===== config.mk =====
export PLATFORM = ihp-sg13g2
export DESIGN_NAME = mf_trigger_ctrl
export DESIGN_NICKNAME = d
export VERILOG_FILES = /design/src/rtl/mf_trigger_ctrl.sv
export SDC_FILE = /design/constraint.sdc
export NUM_CORES = 1
export LEC_CHECK = 0
export ABC_AREA = 1
export BUFFER_PORTS_ARGS = -buffer_cell sg13g2_buf_2
export CAP_MARGIN = 30
export CORE_ASPECT_RATIO = 1.75
export CORE_MARGIN = 35
export CORE_UTILIZATION = 57
export CTS_BUF_LIST = sg13g2_buf_4 sg13g2_buf_8
export DETAILED_ROUTE_END_ITERATION = 12
export PLACE_DENSITY = 0.95
export REMOVE_ABC_BUFFERS = 1
export SYNTH_ARGS = -nofsm -noshare
export SYNTH_HDL_FRONTEND = slang
export SYNTH_SLANG_ARGS = --single-unit
export TNS_END_PERCENT = 1

===== constraint.sdc =====
create_clock -name clk_i -period 3.4 [get_ports clk_i]
set_input_delay 0.68 -clock clk_i [delete_from_list [all_inputs] [get_ports clk_i]]
set_output_delay 0.68 -clock clk_i [all_outputs]
set_load 0.05 [all_outputs]

===== src/rtl/mf_trigger_ctrl.sv =====
// rtl/mf_trigger_ctrl.sv - flush/fill sequencing, output qualification and threshold trigger for the matched filter chain (optional trigger counter: MF_TRIG_COUNT_EN)
module mf_trigger_ctrl #(
  parameter int OUTBITS      = 16,
  parameter int LATENCY      = 9,
  parameter int HOLDOFF_BITS = 8
) (
  input  logic                    clk_i,
  input  logic                    rst_ni,
  input  logic                    enable_i,
  input  logic                    in_valid_i,
  input  logic [OUTBITS-1:0]      thresh_i,
  input  logic [HOLDOFF_BITS-1:0] holdoff_i,
  input  logic [OUTBITS-1:0]      mf0_i,
  input  logic [OUTBITS-1:0]      mf1_i,
  output logic                    zero_o,
  output logic                    out_valid_o,
  output logic                    trig_o,
  output logic                    trig_idx_o,
  output logic [OUTBITS-1:0]      trig_val_o,
  output logic [1:0]              state_o,
  output logic [15:0]             trig_count_o
);

  localparam int CNTW = $clog2(LATENCY + 1);
  localparam logic [CNTW-1:0] CNT_MAX  = CNTW'(LATENCY);
  localparam logic [CNTW-1:0] CNT_LAST = CNTW'(LATENCY - 1);

  typedef enum logic [1:0] {
    IDLE  = 2'd0,
    FLUSH = 2'd1,
    FILL  = 2'd2,
    RUN   = 2'd3
  } state_e;

  state_e                  state_q, state_d;
  logic [CNTW-1:0]         cnt_q, cnt_d;
  logic [HOLDOFF_BITS-1:0] holdoff_q, holdoff_d;
  logic                    zero_q, zero_d;
  logic                    out_valid_q, out_valid_d;
  logic                    trig_q, trig_d;
  logic                    trig_idx_q, trig_idx_d;
  logic [OUTBITS-1:0]      trig_val_q, trig_val_d;
  logic                    hit0, hit1;

  assign hit0 = $signed(mf0_i) >= $signed(thresh_i);
  assign hit1 = $signed(mf1_i) >= $signed(thresh_i);

  // Next state and flush/fill counter; enable low overrides everything
  always_comb begin
    state_d = state_q;
    cnt_d   = cnt_q;
    if (!enable_i) begin
      state_d = IDLE;
      cnt_d   = '0;
    end else begin
      case (state_q)
        IDLE: begin
          state_d = FLUSH;
          cnt_d   = '0;
        end
        FLUSH: begin
          if (cnt_q == CNT_MAX) begin
            if (in_valid_i) begin
              state_d = FILL;
              cnt_d   = '0;
            end
          end else begin
            cnt_d = cnt_q + 1'b1;
          end
        end
        FILL: begin
          if (!in_valid_i) begin
            state_d = FLUSH;
            cnt_d   = '0;
          end else if (cnt_q == CNT_LAST) begin
            state_d = RUN;
            cnt_d   = '0;
          end else begin
            cnt_d = cnt_q + 1'b1;
          end
        end
        RUN: begin
          if (!in_valid_i) begin
            state_d = FLUSH;
            cnt_d   = '0;
          end
        end
        default: begin
          state_d = IDLE;
          cnt_d   = '0;
        end
      endcase
    end
  end

  // Threshold compare with holdoff; mf0 is earlier in time so it wins ties
  always_comb begin
    trig_d     = 1'b0;
    trig_idx_d = trig_idx_q;
    trig_val_d = trig_val_q;
    holdoff_d  = (holdoff_q != '0) ? holdoff_q - 1'b1 : holdoff_q;
    if (enable_i && (state_q == RUN) && (holdoff_q == '0) && (hit0 || hit1)) begin
      trig_d     = 1'b1;
      trig_idx_d = ~hit0;
      trig_val_d = hit0 ? mf0_i : mf1_i;
      holdoff_d  = holdoff_i;
    end
    if (!enable_i) begin
      holdoff_d = '0;
    end
  end

  // Flush and valid flags; valid only once RUN has been held across a clock
  always_comb begin
    zero_d      = (state_d == IDLE) || (state_d == FLUSH);
    out_valid_d = (state_q == RUN) && (state_d == RUN);
  end

  // State, counters and every registered output
  always_ff @(posedge clk_i or negedge rst_ni) begin
    if (!rst_ni) begin
      state_q     <= IDLE;
      cnt_q       <= '0;
      holdoff_q   <= '0;
      zero_q      <= 1'b1;
      out_valid_q <= 1'b0;
      trig_q      <= 1'b0;
      trig_idx_q  <= 1'b0;
      trig_val_q  <= '0;
    end else begin
      state_q     <= state_d;
      cnt_q       <= cnt_d;
      holdoff_q   <= holdoff_d;
      zero_q      <= zero_d;
      out_valid_q <= out_valid_d;
      trig_q      <= trig_d;
      trig_idx_q  <= trig_idx_d;
      trig_val_q  <= trig_val_d;
    end
  end

`ifdef MF_TRIG_COUNT_EN
  logic [15:0] trig_count_q;

  // Saturating trigger counter, cleared whenever the controller sits in IDLE
  always_ff @(posedge clk_i or negedge rst_ni) begin
    if (!rst_ni) begin
      trig_count_q <= '0;
    end else if (state_d == IDLE) begin
      trig_count_q <= '0;
    end else if (trig_d && (trig_count_q != 16'hFFFF)) begin
      trig_count_q <= trig_count_q + 16'd1;
    end
  end

  assign trig_count_o = trig_count_q;
`else
  assign trig_count_o = 16'h0000;
`endif

  assign zero_o      = zero_q;
  assign out_valid_o = out_valid_q;
  assign trig_o      = trig_q;
  assign trig_idx_o  = trig_idx_q;
  assign trig_val_o  = trig_val_q;
  assign state_o     = state_q;

endmodule

==> impl_metrics.csv, run 1 <==
group,metric,value,unit
run_status,status,"complete, no violations",
synth,syn_inst,343,
cts,clock-sinks,34,
final_layout,drive_above_1_share,0.279,
synth,ys_ff_latch,34,
timing,finalCritPeriodShare,0.681,
global_route,grt_pass1_vias,2250,
final_layout,n_fill_cell,375,
timing,rsz0062_at_grt,"no",
final_layout,fin_area,5160,um2
worst_setup_path,r2r_cells,9,
drt,avgViaCountPerCell,5.51,
global_route,grt.overflow.total,0,
synth,synth_warnings,1,
worst_setup_path,crit_fanout,8,
floorplanning,io_pins,98,
floorplanning,start_util,0.603,
power,static-leakage-power,154,nW
timing,slew_headroom,0.873,
flow_run,drv_cap,0,
worst_setup_path,end_kind,"flip-flop",
timing,final_hold_viol_count,0,
final_layout,final_nets,501,
synth,ys.flop_type,"dfrbpq_1",
cts,holdBufCountCts,0,
timing,worstMarginPinSlew,0.317,ns
final_layout,multi_input_area,2060,um2
floorplanning,core_area,7210,um2
global_route,grt_first_pass_wirelength,15800,um
cts,cts_tree,"done",
cts,clockRootBuffer,"buf_4",
min_path,hold_start,"trig_val_o[13]",
drt,drc,0,
synth,synth.area.top_cells,"dfrbpq_1 (38%), nand2_1 (11%), o21ai_1 (8.1%)",
floorplanning,die_h,186,um
floorplanning,dieWidth,136,um
floorplanning,rows,29,
worst_setup_path,path_class,"in2reg",
power,powerDensity,210,nW/um2
cts,cts_buffer_depth,2,
worst_setup_path,rrSetupSlack,1.43,ns
floorplanning,tap_cells,0,
synth,ys_types,26,
drt,antenna_left,0,
floorplanning,die_area,25200,um2
final_layout,areaGrowthSynthToFinish,18.8,%
cts,cts_setup_buffers,0,
final_layout,antenna_cells,0,
worst_setup_path,cp.arrival,2.42,ns
drt,drtPass1Iterations,4,
drt,wire_per_inst,24.6,um
worst_setup_path,cp_data_required_time,3.50,ns
placed_design,dp_hpwl,9630,um
timing,drv_slew,0,
min_path,whs_path_depth,2,
worst_setup_path,critPathLaunchType,"input port",
cts,ctsHtreeMaxLevel,3,
placed_design,placed_area,5000,um2
timing,drv_fanout,0,
global_route,grt_max_degree,9,
timing,setup_violations,0,
timing,tns,0,ns
min_path,min-delay-path-class,"reg2reg",
synth,yosys.area.top_type_share,0.383,
cts,cts_buffers,9,
final_layout,register_area,1670,um2
cts,clk_latency,0.22,ns
drt,drt_iter0_markers,149,
global_route,antenna_found_initial,0,
timing,finalCriticalPeriod,2.31,ns
drt,via_count,2451,
placed_design,io_buffers,81,
timing,finClkSkew,0.00251,ns
placed_design,place_congestion,0.567,
synth,syn_area_per_cell,12.7,um2
worst_setup_path,r2r-start,"holdoff_q[0]",
cts,cts.clk_slew.worst_paths,0.04,ns
worst_setup_path,r2r-end,"trig_val_o[14]",
global_route,grt_usage,0.0590,
power,max-vdd-ir-drop,5590,uV
cts,ctsResizeCount,0,
timing,fmax,432,MHz
min_path,holdPathEnd,"trig_val_o[13]",
synth,netlist_area,4350,um2
synth,synth-seq-area-share,0.383,
drt,drt_wl_total,10900,um
synth,yosys.area.top_type,"dfrbpq_1",
## cell families (layout without fill, tap and decap cells)
family                 count (synthesis)  in the layout  synth area share
XOR/XNOR                               7              7            0.0234
AND/OR/NAND/NOR                      152            152             0.300
AO/OA/AOI/OAI                         69             69             0.152
other                                  1             16           0.00167
flip-flops                            34             34             0.383
buffers and inverters                 80            167             0.140
## metal layers
metal,vias to the layer above,part of all wire,wire length (um),global-route usage
Metal1,1288,-,-,-
Metal2,1088,0.58,6340,0.168
Metal3,75,0.38,4140,0.0777
Metal4,0,0.043,466,0
Metal5,-,0,0,0
## report_power, final
| group | total (W) | internal, W | switching, W |
|---|---|---|---|
| Clock | 0.000199 | 0.000102 | 0.0000969 |
| Sequential | 0.000632 | 0.000612 | 0.0000200 |
| Combinational | 0.000254 | 0.000101 | 0.000154 |
## how the worst max path moves through the flow
stage / startpoint / endpoint / depth (start not counted)
floorplan: mf0_i[1] / trig_idx_o / 20
global placement: mf1_i[2] / trig_val_o[6] / 23
detailed placement: mf0_i[2] / trig_val_o[2] / 25
CTS: mf0_i[2] / trig_val_o[2] / 25
global route: mf1_i[2] / trig_val_o[5] / 23
finish: mf0_i[2] / trig_val_o[2] / 25
## synthesized netlist by cell type (3+ instances only)
library cell and count:
nand2_1 63, inv_1 53, o21ai_1 39, dfrbpq_1 34, nor2_1 25, nand2_2 24
buf_1 20, a22oi_1 16, a21oi_1 13, nor3_1 10, nand3_1 7, nand2b_1 6
nor2_2 6, xnor2_1 6, buf_8 3, nand4_1 3, nor2b_1 3
## layout by cell type, fill, tap and decap left out
cell type,instances
nand3_1,7
o21ai_1,39
dfrbpq_1,34
xnor2_1,6
xor2_1,1
inv_1,59
a21oi_1,13
nand2_2,24
nand4_1,3
nand2_1,63
nand3b_1,1
tielo,16
a22oi_1,16
nor3_1,10
nand2b_1,6
buf_1,16
inv_2,2
nor2_2,6
nor2_1,25
and3_1,1
a221oi_1,1
nor4_1,1
buf_4,9
nor2b_1,3
buf_2,81
nor3_2,2
## sequential cells by signal, indices dropped and copies added (netlist names)
signal / cells
state_o: 2
trig_val_o: 16
trig_o: 1
zero_o: 1
cnt_q: 4
out_valid_o: 1
holdoff_q: 8
trig_idx_o: 1
## per-stage QoR
step	util	worst slack [ns]	power [W]	hold slack (ns)	cells
finish	0.716	1.09	0.00109	0.291	445
global route	0.716	0.861	0.00113	0.307	445
CTS	0.716	1.09	0.00108	0.294	445
detailed placement	0.694	0.855	0.000884	0.283	430
global placement	0.694	0.917	0.000875	0.277	430
floorplan	-	0.255	0.000812	0.272	333
## area by class of cell
cell class / instances / share of cell area
Sequential cell: 34 / 0.323
Clock buffer: 9 / 0.0253
Timing Repair Buffer: 97 / 0.165
Multi-Input combinational cell: 228 / 0.400
Tie cell: 16 / 0.0225
Inverter: 55 / 0.0587
Clock inverter: 6 / 0.00632
## worst max-delay path: stages
cell and delay [ns]:
buf_2 0.07, inv_2 0.04, nor2_2 0.03, nor2_1 0.08, nand2_1 0.07, nand2_2 0.04, nand2_2 0.04, nand2_2 0.03
nand2_2 0.04, nand2_2 0.03, nand2_2 0.05, nand2_2 0.04, nand2_2 0.05, nand2_2 0.03, nand2_2 0.04, nand2_2 0.03
nand2_2 0.04, nand2_2 0.08, buf_1 0.15, buf_1 0.17, buf_1 0.17, buf_1 0.18, nand2_1 0.09, o21ai_1 0.06
o21ai_1 0.07
No activity file was read; power rests on OpenSTA's default activity.
==> run 2: changes to the inputs <==
--- a/config.mk
+++ b/config.mk
@@ -5,15 +5,15 @@
 export SDC_FILE = /design/constraint.sdc
 export NUM_CORES = 1
 export LEC_CHECK = 0
-export ABC_AREA = 1
+export ABC_AREA = 0
 export BUFFER_PORTS_ARGS = -buffer_cell sg13g2_buf_2
 export CAP_MARGIN = 30
 export CORE_ASPECT_RATIO = 1.75
 export CORE_MARGIN = 35
-export CORE_UTILIZATION = 57
+export CORE_UTILIZATION = 48
 export CTS_BUF_LIST = sg13g2_buf_4 sg13g2_buf_8
 export DETAILED_ROUTE_END_ITERATION = 12
-export PLACE_DENSITY = 0.95
+export PLACE_DENSITY = 0.92
 export REMOVE_ABC_BUFFERS = 1
 export SYNTH_ARGS = -nofsm -noshare
 export SYNTH_HDL_FRONTEND = slang
==> constraint.sdc (replaced) <==
create_clock -name clk_i -period 1.92 [get_ports clk_i]
set_input_delay 0.384 -clock clk_i [delete_from_list [all_inputs] [get_ports clk_i]]
set_output_delay 0.384 -clock clk_i [all_outputs]
set_load 0.05 [all_outputs]
==> impl_metrics.csv, run 2 <==
group,metric,value,unit
run_status,status,"complete, no violations",
synth,yosysMostFrequentCell,"inv_1",
synth,ys_types,30,
synth,netlist_area,4460,um2
drt,metal4_length,737,um
cts,clk_latency,0.22,ns
cts,cts_setup_buffers,0,
placed_design,dp_hpwl,10900,um
power,netSwitchingPower,0.000498,W
cts,cts.clk_slew.worst_paths,0.04,ns
floorplanning,core_area,8770,um2
cts,cts_tree,"done",
synth,yosys.area_share.simple,0.298,
drt,wire_per_inst,27.2,um
drt,metal2Wirelength,7010,um
cts,clock-sinks,34,
floorplanning,rows,32,
timing,finalCritPeriodShare,0.932,
worst_setup_path,r2r_cells,9,
synth,yosys.area.top_type,"dfrbpq_1",
floorplanning,tap_cells,0,
drt,route.metal3.wl,4500,um
cts,cts_buffer_depth,2,
timing,drv_fanout,0,
worst_setup_path,rrSetupSlack,0.13,ns
worst_setup_path,cp.arrival,1.86,ns
synth,yosys.area.top_type_share,0.374,
timing,setup_violations,0,
synth,synth_common_cells,"inv_1 (36), dfrbpq_1 (34), nand2b_1 (33)",
drt,antenna_left,0,
synth,syn_inst,342,
drt,via_count,2711,
cts,clockRootBuffer,"buf_4",
drt,drt_iter0_markers,251,
worst_setup_path,critPathLaunchType,"flip-flop",
synth,synthMuxAreaShare,0.00407,
synth,synth-seq-area-share,0.374,
min_path,min-delay-path-class,"reg2reg",
timing,finClkSkew,0.00718,ns
floorplanning,die_h,197,um
synth,synth_comb_area_leader,"simple AND/OR/NAND/NOR gates",
placed_design,dp.cells,434,
cts,cts_buffers,9,
power,power.internal,0.00146,W
timing,finalCriticalPeriod,1.79,ns
synth,syn_area_per_cell,13.0,um2
synth,ys_ff_latch,34,
floorplanning,die_area,28200,um2
global_route,grt.overflow.total,0,
floorplanning,io_pins,98,
floorplanning,dieWidth,143,um
timing,slew_headroom,0.883,
flow_run,drv_cap,0,
synth,synth.area.top_cells,"dfrbpq_1 (37%), a221oi_1 (6.8%), nand2b_1 (6.7%)",
final_layout,n_fill_cell,500,
power,seqPwrFrac,0.534,
placed_design,place_ws,-0.0193,ns
placed_design,placed_area,5270,um2
timing,drv_slew,0,
synth,ys.flop_type,"dfrbpq_1",
worst_setup_path,end_kind,"flip-flop",
final_layout,multi_input_area,2350,um2
timing,setup_slack,0.131,ns
timing,rsz0062_at_grt,"no",
drt,avgViaCountPerCell,6.01,
worst_setup_path,cp_data_required_time,1.99,ns
final_layout,final_cell_mix,"buf_2 (83), inv_1 (42), dfrbpq_1 (34)",
power,share_comb_of_total_power,0.292,
global_route,antenna_found_initial,0,
worst_setup_path,crit_fanout,8,
global_route,grt_max_degree,9,
synth,synth_compound_area_frac,0.203,
floorplanning,start_util,0.508,
final_layout,fin_area,5450,um2
placed_design,io_buffers,81,
final_layout,areaGrowthSynthToFinish,22.4,%
cts,holdBufCountCts,0,
final_layout,final_common_cell,"buf_2",
synth,synth_warnings,1,
final_layout,drive_above_1_share,0.217,
global_route,grt_usage,0.0573,
timing,tns,0,ns
min_path,whs_path_depth,2,
timing,fmax,559,MHz
cts,ctsResizeCount,0,
timing,final_hold_viol_count,0,
global_route,grt_first_pass_wirelength,17400,um
power,max-vdd-ir-drop,3510,uV
power,powerDensity,359,nW/um2
drt,drtPass1Iterations,4,
synth,synth-xor-area-share,0.0228,
final_layout,antenna_cells,0,
power,power_frac_clock,0.173,
final_layout,final_nets,507,
final_layout,finalNonFillerCells,451,
placed_design,place_congestion,0.554,
final_layout,register_area,1670,um2
power,static-leakage-power,231,nW
drt,drt_wl_total,12200,um
global_route,grt_pass1_vias,2409,
final_layout,largest_reg_flops,16,
timing,worstMarginPinSlew,0.294,ns
final_layout,utilization,0.622,
drt,drc,0,
cts,ctsHtreeMaxLevel,3,
worst_setup_path,path_class,"reg2reg",
power,switching_share,0.254,
[run 2: area by class of cell]
| type | count | area share |
|---|---|---|
| timing repair buffer | 109 | 0.176 |
| inverter | 36 | 0.0359 |
| multi-input combinational | 241 | 0.432 |
| clock buffer | 9 | 0.0240 |
| clock inverter | 6 | 0.00599 |
| sequential | 34 | 0.305 |
| tie | 16 | 0.0213 |
[run 2: final timing paths]
check,from,end
min,trig_val_o[11],trig_val_o[11]
min reg2reg,trig_val_o[11],trig_val_o[11]
max,holdoff_q[1],trig_val_o[2]
max reg2reg,holdoff_q[1],trig_val_o[2]
min in group asynchronous,rst_ni,state_o[1]
max in group asynchronous,rst_ni,trig_val_o[5]
[run 2: worst max-delay path, stage by stage, from the launching register on]
cell	delay [ns]
dfrbpq_1	0.22
nor4_2	0.20
nor2b_2	0.17
nor2b_2	0.13
nor2b_2	0.13
nor2b_2	0.13
nand4_1	0.14
or2_1	0.19
buf_1	0.15
a221oi_1	0.19
[run 2: power by group through the flow]
stage / Combinational (W) / Clock, W / Sequential, W
2_1_floorplan: 0.000386 / 0 / 0.00105
3_3_place_gp: 0.000540 / 0 / 0.00105
3_5_place_dp: 0.000564 / 0 / 0.00106
4_1_cts: 0.000567 / 0.000345 / 0.00105
5_1_grt: 0.000615 / 0.000377 / 0.00105
6_report: 0.000573 / 0.000340 / 0.00105
[run 2: per-layer routing]
layer | share of wire | track usage | up-vias
Metal2 | 0.57 | 0.165 | 1179
Metal1 | - | - | 1393
Metal4 | 0.060 | 0.000631 | 0
Metal5 | 0 | 0 | -
Metal3 | 0.37 | 0.0727 | 139
[run 2: cells by family (layout without fill, tap and decap cells)]
logic type      after synthesis  in the layout
compound gates               85             85
xor+xnor                      7              7
buf+inv                      66            160
flops                        34             34
mux                           1              1
other cells                   1             16
simple gates                148            148
[run 2: stage by stage]
stage          total power (W)  hold slack [ns]
2_1_floorplan          0.00144            0.291
3_3_place_gp           0.00159            0.289
3_5_place_dp           0.00162            0.293
4_1_cts                0.00196            0.305
5_1_grt                0.00204            0.318
6_report               0.00196            0.300
==> run 3: changes to the inputs <==
--- a/config.mk
+++ b/config.mk
@@ -10,10 +10,10 @@
 export CAP_MARGIN = 30
 export CORE_ASPECT_RATIO = 1.75
 export CORE_MARGIN = 35
-export CORE_UTILIZATION = 48
-export CTS_BUF_LIST = sg13g2_buf_4 sg13g2_buf_8
+export CORE_UTILIZATION = 56
+export CTS_BUF_LIST = sg13g2_buf_4 sg13g2_buf_8 sg13g2_buf_16
 export DETAILED_ROUTE_END_ITERATION = 12
-export PLACE_DENSITY = 0.92
+export PLACE_DENSITY = 0.95
 export REMOVE_ABC_BUFFERS = 1
 export SYNTH_ARGS = -nofsm -noshare
 export SYNTH_HDL_FRONTEND = slang
==> constraint.sdc (replaced) <==
create_clock -name clk_i -period 2.1 [get_ports clk_i]
set_input_delay 0.42 -clock clk_i [delete_from_list [all_inputs] [get_ports clk_i]]
set_output_delay 0.42 -clock clk_i [all_outputs]
set_load 0.05 [all_outputs]
==> impl_metrics.csv, run 3 (synthesis gave the netlist of run 2 again) <==
group,metric,value,unit
run_status,status,"complete, no violations",
global_route,grt_pass1_vias,2425,
power,static-leakage-power,166,nW
drt,drc,0,
worst_setup_path,r2r-end,"trig_val_o[0]",
worst_setup_path,crit_fanout,8,
power,powerDensity,328,nW/um2
worst_setup_path,path_class,"reg2reg",
final_layout,fin_area,5400,um2
final_layout,final_cell_mix,"buf_2 (83), inv_1 (42), dfrbpq_1 (34)",
final_layout,antenna_cells,0,
power,seqPwrFrac,0.539,
worst_setup_path,cp_slowest_stage_delay,0.22,ns
drt,drt_wl_total,11600,um
global_route,grt.overflow.total,0,
drt,drt_iter0_markers,162,
worst_setup_path,path_cells,"nor4_2 > nor2b_2 > nor2b_2 > nor2b_2 > nor2b_2 > nand4_1 > buf_1 > buf_1 > buf_1 > nor3_1 > a221oi_1",
min_path,min-delay-path-class,"reg2reg",
final_layout,drive_above_1_share,0.221,
worst_setup_path,path_common_cell,"nor2b_2",
floorplanning,die_area,25800,um2
final_layout,largest_reg_flops,16,
cts,holdBufCountCts,0,
timing,setup_violations,0,
cts,clk_latency,0.21,ns
worst_setup_path,endpoint,"trig_val_o[0]",
final_layout,final_common_cell,"buf_2",
floorplanning,dieWidth,137,um
drt,antenna_left,0,
worst_setup_path,cp_data_required_time,2.19,ns
timing,slew_headroom,0.864,
floorplanning,start_util,0.585,
flow_run,drv_cap,0,
drt,drtPass1Iterations,4,
placed_design,io_buffers,81,
worst_setup_path,critPathLaunchType,"flip-flop",
final_layout,final_nets,500,
timing,drv_fanout,0,
cts,cts_buffers,9,
placed_design,dp_hpwl,10200,um
worst_setup_path,r2r_cells,11,
power,power_frac_clock,0.177,
placed_design,place_congestion,0.554,
timing,final_hold_viol_count,0,
power,switching_share,0.250,
final_layout,areaGrowthSynthToFinish,21.2,%
worst_setup_path,rrSetupSlack,0.22,ns
cts,cts_setup_buffers,0,
final_layout,n_fill_cell,387,
placed_design,dp.cells,429,
timing,finalCritPeriodShare,0.896,
floorplanning,die_h,188,um
timing,fmax,532,MHz
placed_design,placed_area,5240,um2
cts,cts.clk_slew.worst_paths,0.04,ns
floorplanning,core_area,7620,um2
drt,avgViaCountPerCell,5.97,
worst_setup_path,r2r-start,"holdoff_q[0]",
timing,worstMarginPinSlew,0.341,ns
timing,tns,0,ns
final_layout,finalNonFillerCells,444,
timing,drv_slew,0,
worst_setup_path,cp.arrival,1.97,ns
cts,cts_buffer_depth,2,
power,power.internal,0.00133,W
drt,wire_per_inst,26.1,um
global_route,grt_first_pass_wirelength,17000,um
timing,finalCriticalPeriod,1.88,ns
final_layout,utilization,0.709,
cts,ctsResizeCount,0,
global_route,grt_max_degree,9,
power,max-vdd-ir-drop,1250,uV
power,share_comb_of_total_power,0.285,
worst_setup_path,end_kind,"flip-flop",
worst_setup_path,critPathSlowestCell,"dfrbpq_1",
power,netSwitchingPower,0.000443,W
cts,clock-sinks,34,
global_route,antenna_found_initial,0,
timing,finClkSkew,0.00463,ns
floorplanning,tap_cells,0,
power,power,0.00177,W
cts,clockRootBuffer,"buf_4",
global_route,grt_usage,0.0591,
cts,ctsHtreeMaxLevel,3,
drt,via_count,2652,
floorplanning,io_pins,98,
cts,cts_tree,"done",
floorplanning,rows,30,
timing,rsz0062_at_grt,"no",
worst_setup_path,cp-startpoint,"holdoff_q[0]",
[run 3: cell count changes in the layout (fill, tap and decap cells not counted), sizes merged]
cell and change:
buf -7
[run 3: how the worst min path moves through the flow]
stage | from | endpoint | depth (start not counted)
after floorplan | cnt_q[1] | cnt_q[1] | 2
after global placement | trig_idx_o | trig_idx_o | 2
after detailed placement | trig_idx_o | trig_idx_o | 2
after CTS | trig_idx_o | trig_idx_o | 2
after global routing | trig_val_o[7] | trig_val_o[7] | 2
final | trig_idx_o | trig_idx_o | 2
[run 3: area by class of cell]
type / instances / area, um2 / share of cell area
Clock buffer: 9 / 131 / 0.0242
Clock inverter: 6 / 32.7 / 0.00605
Inverter: 36 / 196 / 0.0363
Multi-Input combinational cell: 241 / 2350 / 0.436
Sequential cell: 34 / 1670 / 0.308
Tie cell: 16 / 116 / 0.0215
Timing Repair Buffer: 102 / 907 / 0.168
[run 3: power groups by stage]
stage	clock, W	combinational, W	sequential, W
after floorplan	0	0.000353	0.000964
after global routing	0.000342	0.000553	0.000959
after global placement	0	0.000484	0.000961
after detailed placement	0	0.000496	0.000965
after CTS	0.000320	0.000499	0.000956
final	0.000313	0.000504	0.000955
[run 3: per-layer routing]
metal   global-route usage  up-vias  wire (um)
Metal3              0.0807      105       4360
Metal1                   -     1373          -
Metal4                   0        3        523
Metal2               0.165     1171       6680
Metal5                   0        -         14
[run 3: worst max-delay path, delay by kind of cell, from the launching register on]
family          cells  cell delay, ns
simple gates        7            1.07
buf+inv             3            0.41
compound gates      1            0.06
flops               1            0.22
[run 3: through the flow]
step / worst slack, ns / hold slack [ns]
final: 0.219 / 0.293
after global routing: 0.0537 / 0.317
after CTS: 0.200 / 0.297
after detailed placement: 0.194 / 0.285
after global placement: 0.241 / 0.284
after floorplan: -0.459 / 0.291
